==> src/rtl/lc3b_fetch_pkg.sv <==
// Shared LC-3b fetch types and helpers.
//   lc3b_word         : 16-bit machine word used on every datapath port
//   lc3b_fetch_state  : fetch controller states (FETCH, HOLD, DRAIN)
//   LC3B_INSN_BYTES   : byte distance between consecutive instructions
//   align_word()      : clears bit 0 so an address is word aligned
//   next_insn()       : address of the following instruction (wraps)
package lc3b_fetch_pkg;

    typedef logic [15:0] lc3b_word;

    typedef enum logic [1:0] {
        FETCH = 2'd0,
        HOLD  = 2'd1,
        DRAIN = 2'd2
    } lc3b_fetch_state;

    localparam lc3b_word LC3B_INSN_BYTES = 16'd2;
    localparam lc3b_word LC3B_ALIGN_MASK = 16'hFFFE;

    function automatic lc3b_word align_word(input lc3b_word addr);
        return addr & LC3B_ALIGN_MASK;
    endfunction

    function automatic lc3b_word next_insn(input lc3b_word addr);
        return addr + LC3B_INSN_BYTES;
    endfunction

endpackage

==> src/rtl/lc3b_fetch_pc.sv <==
// Program counter register for the fetch unit.
//   clk        : system clock
//   reset      : synchronous active-high reset, loads RESET_PC (bit 0 cleared)
//   load       : load load_value (bit 0 cleared); wins over inc
//   load_value : new PC value
//   inc        : advance PC by one instruction, wrapping at 16 bits
//   pc         : current PC, always even
module lc3b_fetch_pc
    import lc3b_fetch_pkg::*;
#(
    parameter lc3b_word RESET_PC = 16'h0000
)
(
    input  logic     clk,
    input  logic     reset,
    input  logic     load,
    input  lc3b_word load_value,
    input  logic     inc,
    output lc3b_word pc
);

    lc3b_word pc_r;

    // PC update: reset, then explicit load, then sequential increment
    always_ff @(posedge clk) begin
        if (reset) begin
            pc_r <= align_word(RESET_PC);
        end else if (load) begin
            pc_r <= align_word(load_value);
        end else if (inc) begin
            pc_r <= next_insn(pc_r);
        end else begin
            pc_r <= pc_r;
        end
    end

    assign pc = pc_r;

endmodule

==> src/rtl/lc3b_fetch.sv <==
// LC-3b instruction fetch unit.
// Owns the PC, issues word reads on the mem_read/mem_resp port, holds each
// fetched word with its PC under a valid/ready handshake towards decode and
// handles redirects from execute, dropping every wrong-path word.
//   clk, reset         : clock and synchronous active-high reset
//   mem_address        : byte address of the current read (always even)
//   mem_read           : read request, held until mem_resp
//   mem_resp/mem_rdata : one-cycle response pulse with its data
//   redirect/redirect_pc : one-cycle restart request and its target
//   ir_valid/ir_ready  : handshake towards decode
//   ir_data/ir_pc      : held instruction and its address
//   ir_pc_next         : ir_pc + 2 (wraps)
//   fetch_count        : instructions handed to decode (wraps)
module lc3b_fetch
    import lc3b_fetch_pkg::*;
#(
    parameter lc3b_word RESET_PC = 16'h0000
)
(
    input  logic     clk,
    input  logic     reset,
    output lc3b_word mem_address,
    output logic     mem_read,
    input  logic     mem_resp,
    input  lc3b_word mem_rdata,
    input  logic     redirect,
    input  lc3b_word redirect_pc,
    output logic     ir_valid,
    input  logic     ir_ready,
    output lc3b_word ir_data,
    output lc3b_word ir_pc,
    output lc3b_word ir_pc_next,
    output lc3b_word fetch_count
);

    lc3b_fetch_state state_r, state_s;
    logic            mem_read_r, mem_read_s;
    logic            ir_valid_r, ir_valid_s;
    lc3b_word        ir_data_r, ir_data_s;
    lc3b_word        ir_pc_r, ir_pc_s;
    lc3b_word        pending_pc_r, pending_pc_s;
    lc3b_word        fetch_count_r, fetch_count_s;

    logic            pc_load_s;
    logic            pc_inc_s;
    lc3b_word        pc_load_value_s;
    lc3b_word        pc_s;
    logic            resp_s;

    // A response only counts when a request is actually outstanding; in the
    // one-cycle gap after a completed request mem_read is low.
    assign resp_s = mem_resp & mem_read_r;

    lc3b_fetch_pc #(
        .RESET_PC (RESET_PC)
    ) u_pc (
        .clk        (clk),
        .reset      (reset),
        .load       (pc_load_s),
        .load_value (pc_load_value_s),
        .inc        (pc_inc_s),
        .pc         (pc_s)
    );

    // Next-state, next-output and PC control for the fetch controller
    always_comb begin
        state_s         = state_r;
        mem_read_s      = mem_read_r;
        ir_valid_s      = ir_valid_r;
        ir_data_s       = ir_data_r;
        ir_pc_s         = ir_pc_r;
        pending_pc_s    = pending_pc_r;
        fetch_count_s   = fetch_count_r;
        pc_load_s       = 1'b0;
        pc_inc_s        = 1'b0;
        pc_load_value_s = redirect_pc;

        case (state_r)
            FETCH: begin
                ir_valid_s = 1'b0;
                if (redirect) begin
                    if (mem_read_r && !resp_s) begin
                        // Request in flight cannot be aborted: keep the old
                        // address on the bus and remember where to go next.
                        pending_pc_s = align_word(redirect_pc);
                        state_s      = DRAIN;
                        mem_read_s   = 1'b1;
                    end else begin
                        // Either the word just arrived (drop it) or nothing
                        // was outstanding; restart directly at the target.
                        pc_load_s  = 1'b1;
                        state_s    = FETCH;
                        mem_read_s = !resp_s;
                    end
                end else if (resp_s) begin
                    ir_data_s  = mem_rdata;
                    ir_pc_s    = pc_s;
                    ir_valid_s = 1'b1;
                    pc_inc_s   = 1'b1;
                    state_s    = HOLD;
                    mem_read_s = 1'b0;
                end else begin
                    state_s    = FETCH;
                    mem_read_s = 1'b1;
                end
            end
            HOLD: begin
                if (redirect) begin
                    // Redirect beats ir_ready: the held word is wrong-path.
                    pc_load_s  = 1'b1;
                    ir_valid_s = 1'b0;
                    state_s    = FETCH;
                    mem_read_s = 1'b1;
                end else if (ir_ready) begin
                    fetch_count_s = fetch_count_r + 16'd1;
                    ir_valid_s    = 1'b0;
                    state_s       = FETCH;
                    mem_read_s    = 1'b1;
                end else begin
                    ir_valid_s = 1'b1;
                    state_s    = HOLD;
                    mem_read_s = 1'b0;
                end
            end
            DRAIN: begin
                ir_valid_s = 1'b0;
                if (resp_s) begin
                    // Abandoned word is dropped; a coincident redirect is the
                    // newest target and wins over the stored one.
                    pc_load_s       = 1'b1;
                    pc_load_value_s = redirect ? redirect_pc : pending_pc_r;
                    state_s         = FETCH;
                    mem_read_s      = 1'b0;
                end else if (redirect) begin
                    pending_pc_s = align_word(redirect_pc);
                    state_s      = DRAIN;
                    mem_read_s   = 1'b1;
                end else begin
                    state_s    = DRAIN;
                    mem_read_s = 1'b1;
                end
            end
            default: begin
                ir_valid_s = 1'b0;
                state_s    = FETCH;
                mem_read_s = 1'b0;
            end
        endcase
    end

    // Controller and output registers
    always_ff @(posedge clk) begin
        if (reset) begin
            state_r       <= FETCH;
            mem_read_r    <= 1'b0;
            ir_valid_r    <= 1'b0;
            ir_data_r     <= 16'h0000;
            ir_pc_r       <= 16'h0000;
            pending_pc_r  <= 16'h0000;
            fetch_count_r <= 16'h0000;
        end else begin
            state_r       <= state_s;
            mem_read_r    <= mem_read_s;
            ir_valid_r    <= ir_valid_s;
            ir_data_r     <= ir_data_s;
            ir_pc_r       <= ir_pc_s;
            pending_pc_r  <= pending_pc_s;
            fetch_count_r <= fetch_count_s;
        end
    end

    // In DRAIN the PC has not moved yet, so it is still the abandoned address.
    assign mem_address = pc_s;
    assign mem_read    = mem_read_r;
    assign ir_valid    = ir_valid_r;
    assign ir_data     = ir_data_r;
    assign ir_pc       = ir_pc_r;
    assign ir_pc_next  = next_insn(ir_pc_r);
    assign fetch_count = fetch_count_r;

endmodule

==> config.mk <==
export PLATFORM = ihp-sg13g2
export DESIGN_NAME = lc3b_fetch
export DESIGN_NICKNAME = d
export VERILOG_FILES = /design/src/rtl/lc3b_fetch_pkg.sv /design/src/rtl/lc3b_fetch_pc.sv /design/src/rtl/lc3b_fetch.sv
export SDC_FILE = /design/constraint.sdc
export NUM_CORES = 1
export LEC_CHECK = 0
export BUFFER_PORTS_ARGS = -buffer_cell sg13g2_buf_2
export CAP_MARGIN = 10
export CORE_AREA = 24 24 145 148
export DETAILED_ROUTE_END_ITERATION = 12
export DIE_AREA = 0 0 169 172
export PLACE_DENSITY = 0.81
export SYNTH_ARGS = -nofsm -noshare
export SYNTH_HDL_FRONTEND = slang
export SYNTH_SLANG_ARGS = --single-unit
==> constraint.sdc <==
create_clock -name clk -period 1.55 [get_ports clk]
set_input_delay 0.31 -clock clk [delete_from_list [all_inputs] [get_ports clk]]
set_output_delay 0.31 -clock clk [all_outputs]
set_load 0.01 [all_outputs]
---- Word level (Yosys, flattened, before mapping) ----
Index checks and enable logic that the tools add are counted.
word-level totals
  latch bits .............................. 0
  logic and storage cells ................. 62
  memories ................................ 0
  bits in writable memories ............... 0
  bits in read-only memories .............. 0
  register bits after elaboration ......... 84
operators by class
  shift operators ......................... 0
  muxes and demuxes ....................... 33
  bitwise gates (word level) .............. 2
  order comparisons ....................... 0
  reduce and logical (&&, ||, !) cells .... 9
  divide/modulo/power cells ............... 0
  multipliers ............................. 0
  $add $sub $neg .......................... 3
  eq/ne operators ......................... 6
operators by type and width
  operator                 count
  $mux W16                 9
  $add A16 B2 Y16 const B  2
  $pmux W16 S2             1
  $add A16 B1 Y16 const B  1
  $mux W1                  16
  $ne A2 B2 Y1 const B     4
  $mux W2                  3
  $pmux W1 S3              2
  $pmux W2 S3              1
  $reduce_and A3 Y1        2
  $reduce_and A5 Y1        1
  $reduce_bool A2 Y1       2
  $eq A2 B1 Y1 const B     1
  $eq A2 B2 Y1 const B     1
  $logic_not A2 Y1         1
  $pmux W1 S2              1
  $reduce_or A2 Y1         1
  $and A1 B1 Y1            1
  $logic_and A1 B1 Y1      1
  $logic_not A1 Y1         1
  $not A1 Y1               1

---- Depth between registers and ports, before layout ----
Gate-level depths: netlist of the first run.
  depth in word-level cells ............... 7
  mapped depth ............................ 8
  depth with buffers taken out ............ 5

---- Hierarchy ----
A second synthesis of the first run with hierarchy kept.
second synthesis, totals
  cell total of the unflattened synthesis .. 469
  area, all modules ....................... 7767.4 µm²
by module, submodules not included
  module         instances  area an instance (µm²)  sequential area each (µm²)  cells an instance
  lc3b_fetch     1          6152.6                  3282.2                      369
  lc3b_fetch_pc  1          1614.8                  734.8                       100

---- Least setup slack after synthesis of the first run ----
OpenSTA, ideal clock, no wires.
  kind .................................... flip-flop to output port
  from .................................... register ir_pc_r[1], in the netlist ir_pc[1]
  to ...................................... output port ir_pc_next[15]
  cell stages (with the launch flop) ...... 7
  setup slack ............................. 0.224 ns
  required time ........................... 1.240 ns
  data arrival time ....................... 1.016 ns
  path buffers ............................ 1
  cell sequence ........................... dfrbpq_1 buf_2 nand4_1 nor2_1 and4_1 nand3_1 xnor2_1
between the ends
  longest elaborated chain between the ends .. 1
ends and longest elaborated chain
  element                   line                  RTL
  start: declaration        lc3b_fetch.sv:40      lc3b_word ir_pc_r, ir_pc_s;
  start signal: assignment  lc3b_fetch.sv:166     ir_pc_r <= ir_pc_s;
  $add A16 B2 Y16           lc3b_fetch_pkg.sv:25  return addr + LC3B_INSN_BYTES;
  end: declaration          lc3b_fetch.sv:32      output lc3b_word ir_pc_next,
Every way passes these cells.

---- Final worst setup path of the first run ----
  from .................................... register ir_pc_r[4], in the netlist ir_pc[4]
  to ...................................... output port ir_pc_next[15]
The elaborated chain is that of the path after synthesis.

==> results of run 1 <==
-- synthesized netlist by cell type (5+ instances only) --
library cell	count
a21o_1	5
a21oi_1	59
a221oi_1	12
a22oi_1	12
and2_1	6
buf_1	24
buf_2	6
buf_4	8
dfrbpq_1	81
inv_1	17
nand2_1	111
nand3_1	20
nand4_1	11
nor2_1	23
o21ai_1	19
or2_1	5
xnor2_1	14
xor2_1	19
-- kinds of logic (layout without fill, tap and decap cells) --
logic type	count (synthesis)	count (layout)	synth area share, %
simple gates	201	201	21.7
buf+inv	58	215	6.54
xor+xnor	33	33	6.17
flops	81	81	51.1
mux	2	2	0.467
compound gates	107	107	13.9
other cells	2	84	0.187
-- sequential cells by signal, summed over array words and instances, names as in the netlist --
register	cells
u_pc.pc	15
pending_pc_r	15
ir_pc	15
ir_valid	1
state_r	2
mem_read	1
ir_data	16
fetch_count	16
-- through the flow --
stage,area (um^2),setup slack (ps)
global route,9870,-212
detailed placement,9320,106
floorplan,8360,224
CTS,9830,-124
global placement,9320,132
finish,9870,-87.2
-- worst paths after layout --
kind	start	to	slack [ps]	cells after the start
setup / recovery	ir_pc[4]	ir_pc_next[15]	-90	6
hold / removal	mem_rdata[2]	ir_data[2]	150	3
setup reg to reg	state_r[1]	ir_data[9]	240	7
hold reg to reg	ir_data[11]	ir_data[11]	300	2
-- worst register-to-register path: cells and delay by family (launching register included) --
| family | cells | stage delay, ps |
|---|---|---|
| AO/OA/AOI/OAI | 1 | 90 |
| buffers and inverters | 3 | 460 |
| flip-flops | 1 | 240 |
| AND/OR/NAND/NOR | 3 | 390 |
-- repair_timing --
action | 4_1_cts | 5_1_grt
pin swaps | 6 | 4
gates resized for setup | 5 | 3
setup endpoints to repair | 9 | 10
setup buffers | 3 | 4
-- cell type report --
type,count,area (um^2),area share [%]
Timing Repair Buffer,166,1430,14.5
Sequential cell,81,3980,40.3
Inverter,17,92.5,0.938
Multi-Input combinational cell,343,3290,33.3
Clock inverter,15,81.6,0.827
Tie cell,84,610,6.18
Clock buffer,17,392,3.97
-- power by group --
part | internal (mW) | switching (mW)
registers | 2.91 | 0.0421
logic | 0.121 | 0.196
clock network | 0.807 | 0.566
total | 3.84 | 0.804
-- metal layers --
metal	GRT usage (%)	vias up
Metal5	0	-
Metal4	0	0
Metal3	11.7	98
Metal2	20.7	1747
Metal1	-	2079
==> flow_metrics.tcl, run 1 <==
set metrics [dict create \
    p_per_area_nw_per_um2 471 \
    drt-total-wl_um 16700 \
    clkTransAtPathRegs_ps 30 \
    dp.cells 684 \
    nFillCells 732 \
    grt_pass1_vias 3969 \
    die_y_um 172 \
    layout.cells.non_filler 723 \
    fin_skew_ps 2.97 \
    antenna_left 0 \
    grt_setup_unrepaired "yes" \
    path_max_fanout 3 \
    setup_viol 6 \
    period_share_pct 106 \
    syn_area_per_cell_um2 16.0 \
    syn2layout_area_growth_pct 27.1 \
    netlist_instances 484 \
    hpwl_um 13500 \
    synth.largest_area_cell "dfrbpq_1" \
    fmax_mhz 611 \
    worst_slack_ps -87.2 \
    slowest_delay_ps 210 \
    synth-seq-cells 81 \
    synth.distinct_cells 34 \
    firstDrtPassIters 4 \
    tns_ps -357 \
    clock_path_buffers 2 \
    power_mw 4.65 \
    clk_latency_ps 330 \
    io_buffer_count 114 \
    htree_levels 4 \
    failed_checks "fanout limit, setup timing" \
    yosys_warnings 1 \
    antenna_found_initial 0 \
    wl_metal2_um 9060 \
    hold_viol_final 0 \
    final_common_cell "buf_2" \
    irDropWorstVdd_uv 8380 \
    routedWlPerCell_um 23.1 \
    ys_top_cells_by_area "dfrbpq_1 51%, nand2_1 10%, a21oi_1 6.9%" \
    start_kind "flip-flop" \
    top_layer_used "Metal4" \
    worstSetupEndpointType "output pin" \
    vias 3924 \
    crit_type "flip-flop to output pin" \
    drv_fanout 1 \
    rows 32 \
    cp_num_buf_inv 1 \
    die_area_um2 29100 \
    synth_seq_area_share_pct 51.1 \
    slew_headroom_pct 86.3 \
    holdCritPathClass "primary input to flip-flop" \
    grt_pass1_wl_um 25900 \
    drcViolationCount 0 \
    clock-sinks 81 \
    path_cells "nand4_1 -> nor2_2 -> and4_1 -> nand3_1 -> xnor2_1 -> buf_2" \
    diodes 0 \
    post-route-util_pct 67.4 \
    die_x_um 169 \
    ios 119 \
    worst_slew_pin_slew_ps 344 \
    finalNetCount 747 \
    cts_buffers 17 \
    initial_core_util_pct 53.1 \
    maxCapViolCount 0 \
    crit_arrival_ps 1330 \
    taps 0 \
    final-max-slew-violation-count 0 \
    synth_top_area_share_pct 51.1 \
    grt.total_usage_pct 7.81 \
    route.metal4.wl_um 444 \
    path_delay_family "simple AND/OR/NAND/NOR gates" \
    grt_max_degree 17 \
    via_per_inst 5.43 \
    place.gp.congestion 0.584 \
    root_buffer "buf_4" \
    cpMaxStageDelayCell "and4_1" \
    wl_metal3_um 7180 \
    synth_area_um2 7770 \
    whs_ps 150 \
    mostFrequentLayoutCells "121 x buf_2, 110 x nand2_1, 81 x tiehi" \
    synth_ff_type "dfrbpq_1" \
    p_leak_nw 348 \
    cts_tree "done" \
    drive_gt1_share_pct 21.0 \
    status "finished, violations left" \
    gr-total-overflow 0 \
    period_minus_slack_ps 1640 \
    required_ps 1240 \
    core_area_um2 14600 \
    drt_iter0_markers 233 \
    hold_buffers 0 \
]
Note: power is estimated with default switching activity, not from simulation.
==> run 2: changes to the inputs <==
--- a/config.mk
+++ b/config.mk
@@ -7,10 +7,12 @@
 export LEC_CHECK = 0
 export BUFFER_PORTS_ARGS = -buffer_cell sg13g2_buf_2
 export CAP_MARGIN = 10
-export CORE_AREA = 24 24 145 148
+export CELL_PAD_IN_SITES_DETAIL_PLACEMENT = 0
+export CELL_PAD_IN_SITES_GLOBAL_PLACEMENT = 1
+export CORE_AREA = 24 24 161 164
 export DETAILED_ROUTE_END_ITERATION = 12
-export DIE_AREA = 0 0 169 172
-export PLACE_DENSITY = 0.81
+export DIE_AREA = 0 0 185 188
+export PLACE_DENSITY_LB_ADDON = 0.1
 export SYNTH_ARGS = -nofsm -noshare
 export SYNTH_HDL_FRONTEND = slang
 export SYNTH_SLANG_ARGS = --single-unit
==> flow_metrics.tcl, run 2 (synthesis results as in run 1) <==
set metrics [dict create \
    whs_ps 138 \
    p_switching_uw 830 \
    maxCapViolCount 0 \
    worstSetupEndpointType "output pin" \
    routedWlPerCell_um 23.2 \
    hold_viol_final 0 \
    path_delay_family "simple AND/OR/NAND/NOR gates" \
    path_max_fanout 5 \
    swShare_pct 17.7 \
    cpMostUsedCell "buf_2" \
    hpwl_um 13500 \
    final-max-slew-violation-count 0 \
    htree_levels 4 \
    place.gp.congestion 0.584 \
    grt_pass1_vias 4078 \
    drcViolationCount 0 \
    antenna_found_initial 0 \
    drv_fanout 1 \
    p_per_area_nw_per_um2 469 \
    cpMaxStageDelayCell "dfrbpq_2" \
    drt-total-wl_um 16800 \
    drt_iter0_markers 160 \
    required_ps 1240 \
    final_common_cell "buf_2" \
    slew_headroom_pct 85.3 \
    cp_num_buf_inv 2 \
    die_area_um2 34800 \
    antenna_left 0 \
    firstDrtPassIters 4 \
    clk_latency_ps 350 \
    io_buffer_count 114 \
    worst_slew_pin_slew_ps 368 \
    power_mw 4.68 \
    cts_buffers 17 \
    ios 119 \
    grt_setup_unrepaired "yes" \
    fin_skew_ps 9.29 \
    stdcell_area_um2 9970 \
    crit_type "flip-flop to output pin" \
    fmax_mhz 629 \
    clkTransAtPathRegs_ps 40 \
    clock-sinks 81 \
    vias 3789 \
    irDropWorstVdd_uv 7520 \
    grt.total_usage_pct 6.69 \
    taps 0 \
    internal-power_mw 3.85 \
    start_kind "flip-flop" \
    gr-total-overflow 0 \
    root_buffer "buf_4" \
    die_y_um 188 \
    finalNetCount 750 \
    holdCritPathClass "primary input to flip-flop" \
    via_per_inst 5.22 \
    initial_core_util_pct 41.7 \
    failed_checks "fanout limit, setup timing" \
    tns_ps -120 \
    drive_gt1_share_pct 22.0 \
    crit_arrival_ps 1280 \
    comb_power_share_pct 7.2 \
    slowest_delay_ps 210 \
    rows 36 \
    place_area_um2 9420 \
    worst_slack_ps -39.1 \
    die_x_um 185 \
    clock_path_buffers 2 \
    path_cells "nand4_1 -> nor2_2 -> buf_2 -> and3_2 -> nand2_2 -> xnor2_1 -> buf_2" \
    grt_max_degree 17 \
    seq_power_share_pct 63.0 \
    cts_tree "done" \
    multi_input_area_um2 3290 \
    mostFrequentLayoutCells "124 x buf_2, 110 x nand2_1, 81 x tiehi" \
    core_area_um2 18600 \
    setup_viol 5 \
    ff_latch_area_um2 3980 \
    p_leak_nw 575 \
    period_minus_slack_ps 1590 \
    diodes 0 \
    syn2layout_area_growth_pct 28.4 \
    nFillCells 1136 \
    grt_pass1_wl_um 26400 \
    status "finished, violations left" \
    period_share_pct 103 \
    clock_power_share_pct 29.8 \
]
==> run 2: area by class of cell <==
cell class / count / area share [%]
Clock buffer: 17 / 3.93
Inverter: 17 / 0.928
Multi-Input combinational cell: 343 / 33.0
Sequential cell: 81 / 39.9
Clock inverter: 15 / 0.819
Tie cell: 84 / 6.11
Timing Repair Buffer: 169 / 15.4
==> run 2: worst paths after layout <==
check / slack (ps) / cells after the start / endpoint / startpoint
max: -40 / 7 / ir_pc_next[12] / ir_pc[7]
min: 140 / 3 / pending_pc_r[14] / redirect_pc[14]
max reg2reg: 240 / 6 / fetch_count[14] / state_r[1]
min reg2reg: 300 / 2 / ir_data[4] / ir_data[4]
==> run 2: worst min-delay path, cell delays in order <==
cell	delay, ps
buf_2	60
nand2_1	30
a21oi_1	50
==> run 2: stage by stage <==
stage	instances	util, %	setup WS (ps)
finish	726	53.6	-39.1
global route	726	53.6	-166
CTS	725	53.4	-73.5
detailed placement	689	50.6	44.7
global placement	689	50.6	48.3
floorplan	566	-	224
==> run 2: what timing repair did <==
action                     4_1_cts  5_1_grt
setup buffers                    4        1
gates cloned                     0        0
resized for setup                7        6
setup endpoints to repair        7       10
pin swaps                        4        2
hold buffers                     0        0
==> run 2: per-layer routing <==
layer	global-route usage (%)	up-vias	part of all wire, %	routed length [um]
Metal1	-	2077	-	-
Metal2	15.8	1669	51	8650
Metal3	11.3	43	48	8090
Metal4	0	0	0.61	102
Metal5	0	-	0	0
==> run 2: power groups by stage <==
stage	Sequential, mW	Clock [mW]	Combinational (mW)
after global routing	2.95	1.53	0.380
after global placement	2.98	0	0.332
after CTS	2.95	1.44	0.337
after detailed placement	2.98	0	0.335
final	2.95	1.40	0.335
after floorplan	2.98	0	0.205
==> run 3: changes to the inputs <==
--- a/config.mk
+++ b/config.mk
@@ -5,13 +5,14 @@
 export SDC_FILE = /design/constraint.sdc
 export NUM_CORES = 1
 export LEC_CHECK = 0
+export ABC_AREA = 1
 export BUFFER_PORTS_ARGS = -buffer_cell sg13g2_buf_2
 export CAP_MARGIN = 10
 export CELL_PAD_IN_SITES_DETAIL_PLACEMENT = 0
 export CELL_PAD_IN_SITES_GLOBAL_PLACEMENT = 1
-export CORE_AREA = 24 24 161 164
+export CORE_AREA = 24 24 160 163
 export DETAILED_ROUTE_END_ITERATION = 12
-export DIE_AREA = 0 0 185 188
+export DIE_AREA = 0 0 184 187
 export PLACE_DENSITY_LB_ADDON = 0.1
 export SYNTH_ARGS = -nofsm -noshare
 export SYNTH_HDL_FRONTEND = slang
==> flow_metrics.tcl, run 3 <==
set metrics [dict create \
    worstSetupEndpointType "output pin" \
    grt_pass1_wl_um 26000 \
    worst_slew_pin_slew_ps 199 \
    grt_pass1_vias 4062 \
    firstDrtPassIters 4 \
    synth-seq-cells 81 \
    ff_latch_area_um2 3970 \
    grt_max_degree 17 \
    gr-total-overflow 0 \
    period_minus_slack_ps 1860 \
    root_buffer "buf_4" \
    die_x_um 184 \
    fmax_mhz 538 \
    cpMostUsedCell "nand2_2" \
    via_per_inst 5.05 \
    initial_core_util_pct 40.1 \
    syn_area_per_cell_um2 15.4 \
    holdPathStages 2 \
    slowest_delay_ps 190 \
    clkTransAtPathRegs_ps 30 \
    cts_buffers 17 \
    final-max-slew-violation-count 0 \
    wl_metal2_um 8330 \
    netlist_instances 482 \
    synth.largest_area_cell "dfrbpq_1" \
    die_area_um2 34400 \
    power_mw 4.81 \
    reg2reg_depth 16 \
    ios 119 \
    failed_checks "fanout limit, setup timing" \
    antenna_found_initial 0 \
    drv_fanout 1 \
    multi_input_area_um2 2840 \
    ys_top_cells_by_area "dfrbpq_1 53%, a21oi_1 8.4%, o21ai_1 6.7%" \
    finalNetCount 782 \
    period_share_pct 120 \
    grt.total_usage_pct 6.78 \
    taps 0 \
    cpMaxStageDelayCell "dfrbpq_2" \
    rows 36 \
    drt-total-wl_um 16700 \
    yosys_warnings 1 \
    cp.depth 12 \
    drcViolationCount 0 \
    path_cells "nand2_2 -> nor3_2 -> nand2_2 -> nor3_2 -> nand2_2 -> nor2_2 -> nand3_1 -> nor2_2 -> nand2_2 -> buf_1 -> xnor2_1 -> buf_2" \
    p_per_area_nw_per_um2 483 \
    p_leak_nw 566 \
    tns_ps -1280 \
    worst_slack_ps -309 \
    antenna_left 0 \
    place.gp.congestion 0.565 \
    drive_gt1_share_pct 23.6 \
    drt_iter0_markers 163 \
    fin_skew_ps 2.55 \
    clock_path_buffers 2 \
    crit_arrival_ps 1550 \
    io_buffer_count 114 \
    core_area_um2 18500 \
    syn2layout_area_growth_pct 34.2 \
    routedWlPerCell_um 22.1 \
    rrSetupSlack_ps 150 \
    start_kind "flip-flop" \
    path_delay_family "simple AND/OR/NAND/NOR gates" \
    synth_area_um2 7420 \
    synth_seq_area_share_pct 53.5 \
    slew_headroom_pct 92.1 \
    status "finished, violations left" \
    synth_ff_type "dfrbpq_1" \
    grt_setup_unrepaired "yes" \
    irDropWorstVdd_uv 18000 \
    diodes 0 \
    cts_tree "done" \
    post-route-util_pct 53.9 \
    synthTopCellsByCount "81 x dfrbpq_1, 81 x inv_1, 69 x a21oi_1, 55 x o21ai_1, 34 x nor2_1" \
    holdCritPathClass "primary input to flip-flop" \
    synth_top_area_share_pct 53.5 \
    clk_latency_ps 340 \
    setup_viol 6 \
    path_max_fanout 2 \
    cp_num_buf_inv 2 \
    wl_metal3_um 8080 \
    nFillCells 1128 \
    required_ps 1240 \
    whs_ps 132 \
    hold_viol_final 0 \
    vias 3831 \
    die_y_um 187 \
    synth.distinct_cells 26 \
    maxCapViolCount 0 \
    hpwl_um 13500 \
    final_common_cell "buf_2" \
    htree_levels 4 \
    crit_type "flip-flop to output pin" \
    clock-sinks 81 \
    mostFrequentLayoutCells "127 x buf_2, 96 x inv_1, 81 x tiehi" \
    route.metal4.wl_um 306 \
]
-- run 3: cell count changes after synthesis, sizes merged, moves of 13 or more --
cell and change:
xor2 -17, o21ai +36, buf -15, inv +64, nor2 +13, nand2 -72, nor3 +21
-- run 3: metrics by stage --
stage | worst slack, ps | instances | area, um^2
CTS | -361 | 758 | 9930
global placement | 4.26 | 723 | 9420
floorplan | -11.6 | 564 | 8040
finish | -309 | 758 | 9960
detailed placement | 3.23 | 723 | 9420
global route | -486 | 758 | 9960
-- run 3: worst paths after layout --
path | endpoint | startpoint
worst max-delay path | ir_pc_next[14] | ir_pc[2]
worst min-delay path | fetch_count[2] | reset
worst max register to register | fetch_count[13] | state_r[1]
worst min register to register | ir_data[8] | ir_data[8]
-- run 3: power breakdown --
group	total [mW]	internal (mW)	switching [mW]
sequential	3.01	2.96	0.0489
clock	1.39	0.808	0.583
combinational	0.409	0.162	0.247
-- run 3: cell type report --
cell class,count,share of cell area (%)
inverter,81,4.43
clock inverter,15,0.820
clock buffer,17,3.94
timing repair buffer,188,16.3
sequential,81,39.9
tie,84,6.12
multi-input combinational,292,28.5
-- run 3: cell families (layout without fill, tap and decap cells) --
group                  after synthesis  after routing  share of synthesized area (%)
flip-flops                          81             81                           53.5
buffers and inverters              107            301                           8.70
AO/OA/AOI/OAI                      145            145                           19.0
AND/OR/NAND/NOR                    132            132                           15.7
XOR/XNOR                            15             15                           2.93
other                                2             84                          0.196
-- run 3: timing repair --
item | 4_1_cts | 5_1_grt
hold buffers | 0 | 0
gates resized for setup | 3 | 8
pin swaps | 4 | 6
setup buffers | 3 | 7
setup endpoints to repair | 7 | 23
-- run 3: metal layers --
layer	up-vias	share of wire, %	GRT usage, %
Metal5	-	0	0
Metal4	0	1.8	0.0400
Metal3	40	48	11.6
Metal2	1670	50	16.0
Metal1	2121	-	-
